`config.mk`:
```
export PLATFORM = ihp-sg13g2
export DESIGN_NAME = blink_timer_bank
export DESIGN_NICKNAME = d
export VERILOG_FILES = /design/src/rtl/blink_timer_bank_pkg.sv /design/src/rtl/blink_timer_bank_prescaler.sv /design/src/rtl/blink_timer_bank.sv
export SDC_FILE = /design/constraint.sdc
export NUM_CORES = 1
export LEC_CHECK = 0
export ABC_AREA = 1
export BUFFER_PORTS_ARGS = -buffer_cell sg13g2_buf_2
export CAP_MARGIN = 20
export CORE_MARGIN = 20
export CORE_UTILIZATION = 45
export DETAILED_ROUTE_END_ITERATION = 7
export HOLD_SLACK_MARGIN = 0.1
export SLEW_MARGIN = 20
export SYNTH_ARGS = -nofsm -noshare
export SYNTH_HDL_FRONTEND = slang
export SYNTH_SLANG_ARGS = --single-unit
```
`constraint.sdc`:
```
create_clock -name clk -period 2.35 [get_ports clk]
set_input_delay 0.1175 -clock clk [delete_from_list [all_inputs] [get_ports clk]]
set_output_delay 0.1175 -clock clk [all_outputs]
set_load 0.01 [all_outputs]
```
`src/rtl/blink_timer_bank_pkg.sv`:
```
`default_nettype none
// ============================================================================
//  Module   : blink_timer_bank_pkg
//  Purpose  : Shared definitions for the blink timer bank. Holds the channel
//             mode encoding and the width helpers used to size the channel
//             select and prescaler counters.
//  Ports    : none (package)
//  Revision : 1.0  initial release
// ============================================================================
package blink_timer_bank_pkg;

    typedef enum logic [1:0] {
        MODE_OFF     = 2'b00,
        MODE_TOGGLE  = 2'b01,
        MODE_ONESHOT = 2'b10,
        MODE_STROBE  = 2'b11
    } mode_t;

    // Number of bits needed to represent value (0 -> 0 bits).
    function automatic int clogb2(input int value);
        int bits;
        bits = 0;
        for (int v = value; v > 0; v = v >> 1) begin
            bits++;
        end
        return bits;
    endfunction

    // Channel-select width: enough bits to address CH-1, never less than 1.
    function automatic int chw_of(input int ch);
        int w;
        w = clogb2(ch - 1);
        return (w < 1) ? 1 : w;
    endfunction

endpackage
`default_nettype wire

```
`src/rtl/blink_timer_bank_prescaler.sv`:
```
`default_nettype none
// ============================================================================
//  Module   : blink_timer_bank_prescaler
//  Purpose  : Shared prescaler. Modulo-PRE counter that advances only while
//             run is high and produces a one-cycle combinational tick on the
//             cycle before it wraps.
//  Ports    : clk  - clock
//             aclr - asynchronous active-low reset
//             run  - count enable; low freezes the counter and masks tick
//             tick - run & (count == PRE-1)
//  Revision : 1.0  initial release
// ============================================================================
module blink_timer_bank_prescaler #(
    parameter int PRE = 10
) (
    input  logic clk,
    input  logic aclr,
    input  logic run,
    output logic tick
);

    localparam int              c_prew = (PRE > 1) ? $clog2(PRE) : 1;
    localparam logic [c_prew-1:0] c_last = c_prew'(PRE - 1);

    logic [c_prew-1:0] r_pre;

    always_ff @(posedge clk or negedge aclr) begin
        if (!aclr) begin
            r_pre <= '0;
        end else if (run) begin
            if (r_pre == c_last) begin
                r_pre <= '0;
            end else begin
                r_pre <= r_pre + 1'b1;
            end
        end
    end

    assign tick = run & (r_pre == c_last);

endmodule
`default_nettype wire

```
`src/rtl/blink_timer_bank.sv`:
```
`default_nettype none
// ============================================================================
//  Module   : blink_timer_bank
//  Purpose  : Multi-channel programmable timer / LED driver. One shared
//             prescaler produces a slow tick; each channel counts ticks up to
//             its own runtime-loadable period and drives its output in OFF,
//             TOGGLE, ONESHOT or STROBE mode with a one-cycle expiry flag.
//  Ports    : clk       - clock
//             aclr      - asynchronous active-low reset
//             run       - global enable; low freezes all timing
//             wr_en     - channel configuration write strobe
//             wr_ch     - target channel (values >= CH are ignored)
//             wr_period - new period in ticks (0 behaves as 1)
//             wr_mode   - new mode (00 OFF, 01 TOGGLE, 10 ONESHOT, 11 STROBE)
//             out       - registered channel outputs
//             expire    - registered one-cycle expiry pulses
//             tick      - prescaler tick, combinational
//  Revision : 1.0  initial release
// ============================================================================
module blink_timer_bank
    import blink_timer_bank_pkg::*;
#(
    parameter int          CLK_HZ     = 50_000_000,
    parameter int          TICK_HZ    = 1000,
    parameter int          CH         = 4,
    parameter int          PW         = 16,
    parameter int          DEF_PERIOD = 400,
    parameter logic [1:0]  DEF_MODE   = 2'b01,
    localparam int         CHW        = chw_of(CH)
) (
    input  logic            clk,
    input  logic            aclr,
    input  logic            run,
    input  logic            wr_en,
    input  logic [CHW-1:0]  wr_ch,
    input  logic [PW-1:0]   wr_period,
    input  logic [1:0]      wr_mode,
    output logic [CH-1:0]   out,
    output logic [CH-1:0]   expire,
    output logic            tick
);

    localparam int c_pre = CLK_HZ / TICK_HZ;

    wire [CH-1:0] w_out_bits;
    wire [CH-1:0] w_expire_bits;

    blink_timer_bank_prescaler #(
        .PRE (c_pre)
    ) u_prescaler (
        .clk  (clk),
        .aclr (aclr),
        .run  (run),
        .tick (tick)
    );

    for (genvar i = 0; i < CH; i++) begin : g_ch
        logic [PW-1:0] r_cnt;
        logic [PW-1:0] r_period;
        mode_t         r_mode;
        logic          r_out;
        logic          r_expire;
        logic          w_sel;
        logic [PW-1:0] w_last;

        // An out-of-range wr_ch matches no generated channel, so it is dropped.
        assign w_sel  = wr_en && (wr_ch == CHW'(i));
        // Period 0 is treated as period 1, i.e. the last count is 0.
        assign w_last = (r_period == '0) ? '0 : r_period - 1'b1;

        always_ff @(posedge clk or negedge aclr) begin
            if (!aclr) begin
                r_cnt    <= '0;
                r_period <= PW'(DEF_PERIOD);
                r_mode   <= mode_t'(DEF_MODE);
                r_out    <= 1'b0;
                r_expire <= 1'b0;
            end else begin
                r_expire <= 1'b0;
                if (w_sel) begin
                    // A write takes precedence over an expiry on the same edge.
                    r_period <= wr_period;
                    r_mode   <= mode_t'(wr_mode);
                    r_cnt    <= '0;
                    r_out    <= (mode_t'(wr_mode) == MODE_ONESHOT);
                end else if (r_mode == MODE_OFF) begin
                    r_cnt <= '0;
                    r_out <= 1'b0;
                end else if (tick && (r_cnt == w_last)) begin
                    r_cnt    <= '0;
                    r_expire <= 1'b1;
                    case (r_mode)
                        MODE_TOGGLE:  r_out <= ~r_out;
                        MODE_ONESHOT: begin
                            r_out  <= 1'b0;
                            r_mode <= MODE_OFF;
                        end
                        MODE_STROBE:  r_out <= 1'b1;
                        default:      r_out <= 1'b0;
                    endcase
                end else begin
                    if (tick) begin
                        r_cnt <= r_cnt + 1'b1;
                    end
                    // Strobe output is only ever high for the expiry cycle.
                    if (r_mode == MODE_STROBE) begin
                        r_out <= 1'b0;
                    end
                end
            end
        end

        assign w_out_bits[i]    = r_out;
        assign w_expire_bits[i] = r_expire;
    end

    assign out    = w_out_bits;
    assign expire = w_expire_bits;

endmodule
`default_nettype wire
```
After elaboration in Yosys (flattened, before gate mapping)
Index checks and enable logic that the tools add are counted.
- bits in registers: 160
- latch bits: 0
- RAM bits: 0
- bits in read-only memories: 0
- input bits: 24
- output and inout bits: 9
- memories kept: 0
- $add $sub $neg: 9
- $mul: 0
- divide/modulo/power cells: 0
- magnitude comparators: 0
- equal/unequal tests: 25
- shift-type cells: 0
- multiplexer cells: 69
- bitwise operators: 5
- reductions and logical operators: 37
- operators with widths (kind ; number):
    16-bit two-way mux ; 21
    16-bit by 1-bit adder with 16-bit output, second input constant ; 5
    16-bit equality test ; 4
    16-bit logical NOT ; 4
    16-bit by 1-bit subtractor with 16-bit output, second input constant ; 4
    2-bit two-way mux ; 16
    4-bit nonzero test ; 8
    1-bit two-way mux ; 28
    2-bit equality test, second input constant ; 11
    16-bit equality test, second input constant ; 1
    2-bit nonzero test ; 8
    3-bit AND reduction ; 4
    2-bit by 1-bit equality test with 1-bit output, second input constant ; 5
    2-bit logical NOT ; 5
    1-bit logical AND ; 8
    2-bit != test, second input constant ; 4
    1-bit one-hot mux with 2 select lines ; 4
    1-bit NOT ; 4
    1-bit AND ; 1

Longest topological paths before layout
Gate-level depths: netlist of run 1.
- word-level depth: 7
- depth in mapped cells: 20
- depth with buffers taken out: 18

Modules after synthesis
From an unflattened synthesis of run 1, not the netlist that was laid out.
- cell total of the unflattened synthesis: 1172
- area total of the unflattened synthesis: 16795.8 µm²
- by module, submodules not included (module ; times used ; cells an instance ; area each (µm²)):
    blink_timer_bank ; 1 ; 1086 ; 15362.4
    blink_timer_bank_prescaler ; 1 ; 86 ; 1433.4

Worst setup path after synthesis of run 1
OpenSTA, ideal clock, no wires.
- kind: register -> register
- from: register g_ch[3].r_period[0]
- to: register g_ch[3].r_cnt[12]
- setup time: 126 ps
- data arrival time: 1761 ps
- setup slack: 463 ps
- stages on the path, launching flop included: 18
- path buffers: 1
- clock period less this slack: 1887 ps
- cells stage by stage: dfrbpq_1 > nor2_2 > nand3_1 > nor2_2 > nand2b_2 > nor3_2 > nand4_1 > nor2_2 > xnor2_1 > nand2_2 > xnor2_1 > inv_2 > nand2_2 > nor2_2 > nand2_2 > nand2_2 > buf_8 > nor3_2
- cells in the longest elaborated chain, start to end: 7
- elaborated cells between the ends (all ways): 9
- those cells by class: 1 x add/sub; 1 x eq/ne; 4 x mux; 3 x reduce/logical
- ends and longest elaborated chain (what ; RTL line ; RTL):
    start, declared ; blink_timer_bank.sv:59 ; logic [PW-1:0] r_period;
    start signal, assigned ; blink_timer_bank.sv:74 ; r_period <= PW'(DEF_PERIOD);
    start signal, assigned ; blink_timer_bank.sv:82 ; r_period <= wr_period;
    16-bit by 1-bit subtractor with 16-bit output / 16-bit logical NOT (equally long branches) ; blink_timer_bank.sv:69 ; assign w_last = (r_period == '0) ? '0 : r_period - 1'b1;
    16-bit two-way mux * ; blink_timer_bank.sv:69 ;
    16-bit equality test * ; blink_timer_bank.sv:89 ; end else if (tick && (r_cnt == w_last)) begin
    1-bit logical AND * ; blink_timer_bank.sv:89 ;
    16-bit two-way mux ; blink_timer_bank.sv:89 ;
    16-bit two-way mux ; blink_timer_bank.sv:86 ; end else if (r_mode == MODE_OFF) begin
    16-bit two-way mux ; blink_timer_bank.sv:80 ; if (w_sel) begin
    end signal, assigned ; blink_timer_bank.sv:103 ; r_cnt <= r_cnt + 1'b1;
    end, declared ; blink_timer_bank.sv:58 ; logic [PW-1:0] r_cnt;
Mark *: on every way between the ends. The rest lies on a longest branch, timed or not.
A chain may end at the register's enable or synchronous reset.

Worst setup path after layout of run 1
Same ends and word-level chain as after synthesis.

==> results of run 1 <==
## what timing repair did
item / CTS / global route
gates cloned: 0 / 0
resized for setup: 0 / 11
endpoints found under the setup margin: 8 / 57
pin swaps: 0 / 10
hold buffers: 22 / 0
endpoints found under the hold margin: 77 / 0
setup buffers: 1 / 22
## critical path, cell delays in order, from the launching register on
cell	delay (ns)
dfrbpq_1	0.20
nor2_2	0.11
nand3_1	0.16
nor2_2	0.10
nand2b_2	0.10
nor3_2	0.12
buf_2	0.12
nand4_1	0.12
buf_4	0.11
nor2_2	0.07
xnor2_1	0.11
nand2_2	0.07
xnor2_1	0.13
inv_2	0.04
nand2_2	0.04
nor2_2	0.06
nand2_2	0.11
nand2_2	0.09
buf_2	0.09
buf_1	0.07
nor3_2	0.03
## where the power goes
part	switching [mW]	internal, mW
clock network	0.899	2.02
registers	0.180	4.08
logic	0.634	0.452
## metal layers
layer / routed length, µm / vias up / track usage, %
Metal5: 34 / - / 0
Metal4: 488 / 4 / 0
Metal3: 14300 / 96 / 12.8
Metal1: - / 4502 / -
Metal2: 17000 / 3696 / 18.3
## synthesized netlist by cell type
cell,count,area share [%]
a21o_1,1,0.073
a21oi_1,54,2.8
a22oi_1,4,0.25
and2_1,16,0.83
and3_1,1,0.073
buf_1,30,1.3
buf_2,7,0.37
buf_4,3,0.25
buf_8,6,0.81
dfrbpq_1,160,45
inv_1,147,4.6
inv_2,5,0.21
nand2_1,242,10
nand2_2,15,0.94
nand2b_1,21,1.1
nand2b_2,1,0.083
nand3_1,62,3.2
nand3b_1,11,0.80
nand4_1,33,2.1
nor2_1,167,7.0
nor2_2,18,1.1
nor2b_1,13,0.68
nor2b_2,1,0.073
nor3_1,68,3.5
nor3_2,14,1.3
nor4_1,6,0.38
nor4_2,2,0.25
o21ai_1,74,3.9
xnor2_1,70,5.8
xor2_1,12,1.0
## logic make-up (layout without fill, tap and decap cells)
logic type | count (synthesis) | in the layout
AND/OR/NAND/NOR | 691 | 691
buffers and inverters | 198 | 358
flip-flops | 160 | 160
AO/OA/AOI/OAI | 133 | 133
XOR/XNOR | 82 | 82
## placed cells by master, fill, tap and decap left out, types with 18 or more instances in the layout
master         instances
xnor2_1               70
buf_8                 34
inv_1                147
nand4_1               33
buf_2                 42
dlygate4sd3_1         22
nand2_1              241
nor2_1               166
nor3_1                64
buf_1                 89
nor3_2                18
nand2b_1              21
dfrbpq_1             160
nor2_2                19
o21ai_1               74
a21oi_1               54
nand3_1               62
## state kept, by name (all words and copies together), names as in the netlist
signal and flops:
g_ch.r_period 64, g_ch.r_cnt 64, g_ch.r_expire 4, g_ch.r_mode 8, u_prescaler.r_pre 16, g_ch.r_out 4
## path summary, 6_finish.rpt
check | slack (ns) | from | to
min in group asynchronous | 0.38 | aclr | g_ch[3].r_cnt[10]
min | 0.14 | wr_ch[1] | g_ch[2].r_mode[0]
max reg2reg | 0.15 | g_ch[3].r_period[0] | g_ch[3].r_cnt[12]
min reg2reg | 0.28 | u_prescaler.r_pre[12] | u_prescaler.r_pre[12]
max | 0.15 | g_ch[3].r_period[0] | g_ch[3].r_cnt[12]
max in group asynchronous | 1.26 | aclr | u_prescaler.r_pre[9]
## area by class of cell
| class | count | area (µm²) |
|---|---|---|
| fill | 2209 | 17900 |
| multi-input combinational | 906 | 8290 |
| inverter | 152 | 840 |
| clock buffer | 49 | 1500 |
| timing repair buffer | 157 | 1450 |
| sequential | 160 | 7840 |
==> flow_metrics.tcl, run 1 <==
set metrics [dict create \
    outcome "complete, but fails checks" \
    violations "fanout limit" \
    cts_tree "built" \
    wl_per_cell_um 22.3 \
    dp_hpwl_um 24300 \
    first_global_vias 8378 \
    numCtsBuffers 49 \
    p_per_area_nw_per_um2 415 \
    final_util_pct 52.7 \
    start_util_pct 45.9 \
    tightest_slew_ns 0.382 \
    dr.first_iter.drc_count 340 \
    syn_to_final_growth_pct 14.6 \
    synthesis.area_um2 17400 \
    dieArea_um2 56000 \
    drive_above_1_share_pct 11.1 \
    final_area_um2 19900 \
    grt_overflow 0 \
    path_class "flop to flop" \
    nNetsFinal 1450 \
    required_ns 2.59 \
    drtPass1Iterations 5 \
    worst_ep_arrival_time_ns 2.44 \
    die_w_um 237 \
    dpl_cell_area_um2 17800 \
    drt_wl_total_um 31700 \
    rows 51 \
    power_leakage_nw 1220 \
    hold_viol_final 0 \
    ys_types 30 \
    maxSlewHeadroom_pct 84.8 \
    holdPathStages 5 \
    p_total_mw 8.27 \
    hold-worst-slack_ns 0.140 \
    vias 8298 \
    yosysSeqAreaShare_pct 45.1 \
    synth-seq-cells 160 \
    synth_fp_nets 1288 \
    vdd_drop_max_uv 11000 \
    synthXorXnorAreaFrac_pct 6.85 \
    antenna_found_initial 0 \
    yosys-mux-area-fraction_pct 0 \
    cts_sinks 160 \
    grt_max_degree 17 \
    ios 33 \
    die_h_um 237 \
    fin_skew_ns 0.00714 \
    cts.clk_slew.worst_paths_ns 0.03 \
    fanout_violations 1 \
    antenna_left 0 \
    period_share_pct 93.6 \
    maxSlewViolCount 0 \
    r2r_cells 20 \
    final_cells 1424 \
    port_buffers 32 \
    cap_violations 0 \
    path_max_fanout 7 \
    dpl_worst_slack_ns -0.0571 \
    grtUsageTotal_pct 7.63 \
    finalSetupTns_ns 0 \
    dp_cells 1330 \
    fin_crit_ns 2.20 \
    grt_pass1_wl_um 50700 \
    max_freq_ghz 0.455 \
    clock_latency_ns 0.37 \
    synthCells 1264 \
    coreArea_um2 37800 \
    htree_num_levels 5 \
    root_buffer "buf_8" \
    gp_congestion 0.491 \
    ys_warn_count 1 \
    setup_ws_ns 0.150 \
    hold_class "primary input to flop" \
    setup_viol 0 \
    synth_comb_area_leader "simple AND/OR/NAND/NOR gates" \
    synthSimpleGateAreaFrac_pct 33.6 \
    viasPerCell 5.83 \
    cp-end-kind "flop" \
    num_tap_cells 0 \
    num_antenna_cells 0 \
    synth_compound_area_share_pct 7.00 \
    worst_setup_path_start_kind "flop" \
    avgSynthCellArea_um2 13.8 \
    drc 0 \
    clk_path_buf_depth 3 \
]
(Power assumes the default switching activity.)
==> run 2, diff against run 1 <==
clock period = 2.1 ns   (was 2.35 ns; I/O delays follow)
==> run 2 against run 1 <==
Net effect:
- the run still ends with fanout limit unresolved
- worst setup slack got worse by 0.11 ns
- sequential power increased by 12%
- power increased by 13%
- combinational power increased by 18%
- final area increased by 4.5%
- die area unchanged
- clock skew decreased by 0.0012 ns
- largest cell class unchanged
- largest power group unchanged
- highest routed layer is now Metal4
==> flow_metrics.tcl, run 2 (synthesis gave the netlist of run 1 again) <==
set metrics [dict create \
    first_global_vias 8448 \
    grt_overflow 0 \
    final_util_pct 55.0 \
    max_freq_ghz 0.486 \
    die_w_um 237 \
    worst_ep_arrival_time_ns 2.31 \
    final_area_um2 20800 \
    worst_setup_path_start_kind "flop" \
    p_sw_mw 1.97 \
    ios 33 \
    dieArea_um2 56000 \
    num_antenna_cells 0 \
    hold_viol_final 0 \
    numCtsBuffers 49 \
    reg.largest.list "g_ch.r_cnt: 64 flops, g_ch.r_period: 64 flops, u_prescaler.r_pre: 16 flops" \
    critPathLaunch "u_prescaler.r_pre[0]" \
    maxSlewViolCount 0 \
    rows 51 \
    cts.clk_slew.worst_paths_ns 0.03 \
    crit_path_top_delay_cell "dfrbpq_2" \
    clock_latency_ns 0.37 \
    start_util_pct 45.9 \
    wl_per_cell_um 22.1 \
    internal-power_mw 7.39 \
    outcome "complete, but fails checks" \
    drtPass1Iterations 5 \
    root_buffer "buf_8" \
    die_h_um 237 \
    fin_crit_ns 2.06 \
    setup_viol 0 \
    num_tap_cells 0 \
    seq_power_share_pct 51.1 \
    drt_wl_total_um 33500 \
    syn_to_final_growth_pct 19.8 \
    required_ns 2.35 \
    tightest_slew_ns 0.453 \
    setup_ws_ns 0.0413 \
    viasPerCell 5.72 \
    cp-end-kind "flop" \
    cts_sinks 160 \
    final_common_cell "nand2_1" \
    clkPwrFrac_pct 35.0 \
    fin_skew_ns 0.00590 \
    drive_above_1_share_pct 13.6 \
    rsz0062_at_grt "yes" \
    gp_congestion 0.492 \
    period_share_pct 98.0 \
    violations "fanout limit" \
    antenna_left 0 \
    mostFrequentLayoutCells "nand2_1 (227), buf_1 (175), nor2_1 (155)" \
    fanout_violations 1 \
    cts_tree "built" \
    critical_path.cell_chain "nand2_2 > nor2b_2 > nand2_2 > nor2_2 > nand2_2 > buf_8 > nand2_2 > nand2_2 > nor3_2 > buf_1 > buf_1 > buf_1 > buf_1 > buf_1 > buf_1 > buf_1 > buf_1 > buf_1 > buf_1 > buf_1 > buf_1 > buf_1 > nor3_1" \
    dp_hpwl_um 24900 \
    p_per_area_nw_per_um2 449 \
    grt_max_degree 17 \
    vias 8654 \
    dr.first_iter.drc_count 459 \
    swShare_pct 21.0 \
    dpl_cell_area_um2 18000 \
    path_class "flop to flop" \
    cap_violations 0 \
    port_buffers 32 \
    dpl_worst_slack_ns -0.0927 \
    power_leakage_nw 1180 \
    grt_pass1_wl_um 51600 \
    rr_startpoint "u_prescaler.r_pre[0]" \
    path_max_fanout 5 \
    grtUsageTotal_pct 7.74 \
    coreArea_um2 37800 \
    p_comb_share_pct 13.8 \
    hold_class "primary input to asynchronous set/reset pin" \
    clk_path_buf_depth 3 \
    nNetsFinal 1539 \
    vdd_drop_max_uv 8650 \
    htree_num_levels 5 \
    maxSlewHeadroom_pct 81.9 \
    max_stage_delay_ns 0.20 \
    cpMostUsedCell "buf_1" \
    drc 0 \
    antenna_found_initial 0 \
]
## run 2: metrics by stage
stage	TNS (ns)	total power [mW]	cells	hold WS [ns]
5_1_grt	-2.50	9.73	1513	0.142
2_1_floorplan	0	5.64	1264	0.177
6_report	0	9.36	1513	0.135
4_1_cts	0	9.30	1429	0.143
3_5_place_dp	-0.766	5.98	1355	0.276
3_3_place_gp	-0.326	5.96	1355	0.272
## run 2: area by class of cell
cell class / count / area, µm²
fill: 2144 / 17000
multi-input combinational: 906 / 8440
sequential: 160 / 7850
timing repair buffer: 246 / 2190
clock buffer: 49 / 1500
inverter: 152 / 849
## run 2: worst max-delay path: cells and delay by family, from the launching register on
kind	cells	cell delay [ns]
buffers and inverters	14	1.06
AND/OR/NAND/NOR	9	0.70
flip-flops	1	0.20
## run 2: repair_timing
action | 4_1_cts | 5_1_grt
hold endpoints to repair | 76 | 0
resized for setup | 3 | 67
endpoints found under the setup margin | 20 | 78
pin swaps | 1 | 47
hold buffers | 22 | 0
setup buffers | 3 | 84
## run 2: metal layers
layer   routed length (µm)  track usage, %
Metal4                 854               0
Metal3               14800            13.0
Metal5                   0               0
Metal2               17800            18.4
## run 2: power by group through the flow
| stage | sequential, mW | clock [mW] | combinational [mW] |
|---|---|---|---|
| floorplan | 4.74 | 0 | 0.905 |
| global placement | 4.80 | 0 | 1.16 |
| detailed placement | 4.80 | 0 | 1.18 |
| CTS | 4.77 | 3.31 | 1.21 |
| global route | 4.82 | 3.45 | 1.45 |
| finish | 4.78 | 3.28 | 1.29 |
## run 2: path summary, 6_finish.rpt
kind,end,slack [ns],cells past startpoint
hold / removal,g_ch[3].r_mode[1],0.14,2
min in group clk,u_prescaler.r_pre[0],0.26,3
setup / recovery,g_ch[1].r_cnt[4],0.04,23
setup reg to reg,g_ch[1].r_cnt[4],0.04,23
max in group asynchronous,g_ch[2].r_period[6],1.37,4
hold reg to reg,g_ch[1].r_period[2],0.29,2
==> run 3, diff against run 2 <==
CORE_MARGIN = 25   (was 20)
REMOVE_ABC_BUFFERS = 1   (was not set)
==> run 3 against run 2 <==
Net effect:
- the flow still finishes with violations (fanout limit)
- global-route usage down 0.74 points
- via count down 1.2%
- final area up 0.12%
- flip-flop and latch count unchanged
- critical path depth down 4
- register-to-register slack worse by 0.03 ns
- combinational power about the same
- largest power group unchanged
==> flow_metrics.tcl, run 3 (synthesis gave the netlist of run 1 again) <==
set metrics [dict create \
    tightest_slew_ns 0.480 \
    num_tap_cells 0 \
    dr.first_iter.drc_count 342 \
    grtUsageTotal_pct 7.01 \
    worst_setup_path_start_kind "flop" \
    grt_max_degree 17 \
    first_global_vias 8510 \
    dieArea_um2 60800 \
    vias 8551 \
    setup_ws_ns 0.0108 \
    port_buffers 32 \
    numCtsBuffers 49 \
    ios 33 \
    worst_ep_arrival_time_ns 2.33 \
    fanout_violations 1 \
    die_w_um 247 \
    hold_viol_final 0 \
    viasPerCell 5.69 \
    root_buffer "buf_8" \
    nNetsFinal 1529 \
    required_ns 2.34 \
    mostFrequentLayoutCells "nand2_1 (226), buf_1 (161), dfrbpq_1 (154)" \
    reg.largest.list "g_ch.r_cnt: 64 flops, g_ch.r_period: 64 flops, u_prescaler.r_pre: 16 flops" \
    antenna_left 0 \
    period_share_pct 99.5 \
    grt_pass1_wl_um 51600 \
    die_h_um 247 \
    rsz0062_at_grt "yes" \
    drt_wl_total_um 32900 \
    setup_viol 0 \
    fin_crit_ns 2.09 \
    wl_per_cell_um 21.9 \
    drive_above_1_share_pct 15.0 \
    cp-end-kind "flop" \
    cts.clk_slew.worst_paths_ns 0.03 \
    syn_to_final_growth_pct 20.0 \
    hold_class "primary input to flop" \
    vdd_drop_max_uv 9350 \
    hold-worst-slack_ns 0.125 \
    max_freq_ghz 0.479 \
    htree_num_levels 5 \
    clk_path_buf_depth 3 \
    grt_overflow 0 \
    antenna_found_initial 0 \
    cap_violations 0 \
    drtPass1Iterations 5 \
    clock_latency_ns 0.37 \
    drc 0 \
    dpl_worst_slack_ns -0.0813 \
    outcome "complete, but fails checks" \
    cts_sinks 160 \
    nFillCells 2170 \
    path_class "flop to flop" \
    num_antenna_cells 0 \
    power_leakage_nw 1160 \
    dp_hpwl_um 24600 \
    final_common_cell "nand2_1" \
    coreArea_um2 37800 \
    maxSlewHeadroom_pct 80.9 \
    p_per_area_nw_per_um2 449 \
    violations "fanout limit" \
    maxSlewViolCount 0 \
    cts_tree "built" \
    start_util_pct 46.0 \
    fin_skew_ns 0.00819 \
    rows 51 \
    path_max_fanout 5 \
    gp_congestion 0.481 \
]
==> run 3: cell count changes in the layout (fill, tap and decap cells not counted), moves of 4 or more <==
| cell | before | now |
|---|---|---|
| nor2_1 | 155 | 151 |
| nor3_2 | 22 | 32 |
| nor3_1 | 60 | 50 |
| buf_1 | 175 | 161 |
| nor2_2 | 30 | 34 |
==> run 3: where the power goes <==
| group | internal [mW] | switching, mW |
|---|---|---|
| Sequential | 4.57 | 0.195 |
| Combinational | 0.555 | 0.756 |
| Clock | 2.26 | 1.02 |
==> run 3: area by class of cell <==
cell class | count | area (µm²) | area share (%)
Sequential cell | 160 | 7850 | 37.6
Inverter | 152 | 849 | 4.07
Clock buffer | 49 | 1500 | 7.21
Multi-Input combinational cell | 906 | 8510 | 40.8
Timing Repair Buffer | 236 | 2140 | 10.3
==> run 3: timing repair <==
item | CTS | global route
gates resized for setup | 3 | 83
setup endpoints to repair | 10 | 76
hold buffers | 21 | 0
hold endpoints to repair | 78 | 0
setup buffers | 1 | 76
pin swaps | 0 | 40
==> run 3: layer usage <==
metal	part of all wire, %	track usage (%)	wire, µm
Metal5	0	0	0
Metal4	2.3	0	743
Metal3	43	11.5	14300
Metal2	54	17.0	17900
==> run 3: stage by stage <==
stage          util (%)  power, mW  instances  area [µm²]  TNS [ns]
2_1_floorplan         -       5.60       1218       16900     -5.48
3_3_place_gp       47.8       5.98       1356       18000  -0.00483
3_5_place_dp       47.8       5.99       1356       18000    -0.586
4_1_cts            52.7       9.30       1427       19900         0
5_1_grt            55.2       9.72       1503       20900     -4.80
6_report           55.2       9.36       1503       20900         0
==> run 3: critical path, cell delays in order (launching register included) <==
cell and delay [ns]:
dfrbpq_2 0.18, nor2_2 0.08, nand4_1 0.19, nor2_2 0.13
nand2_2 0.07, nor2_2 0.12, nand3_1 0.18, nor2_2 0.14
nand2_2 0.07, nand2b_1 0.05, nand3_1 0.10, buf_1 0.10
nor2_2 0.06, nor2b_1 0.05, nand3_1 0.05, nor2_2 0.05
nor2_2 0.10, inv_4 0.07, buf_2 0.10, nor3_1 0.07
==> run 3: worst paths after layout <==
path / endpoint / slack (ns) / startpoint / depth (start not counted)
min in group asynchronous: g_ch[1].r_period[9] / 0.39 / aclr / 2
min reg2reg: u_prescaler.r_pre[7] / 0.28 / u_prescaler.r_pre[7] / 1
max in group asynchronous: g_ch[0].r_cnt[6] / 1.04 / aclr / 5
max reg2reg: g_ch[0].r_cnt[1] / 0.01 / g_ch[0].r_period[1] / 19
max: g_ch[0].r_cnt[1] / 0.01 / g_ch[0].r_period[1] / 19
min: g_ch[0].r_period[14] / 0.13 / wr_ch[1] / 5
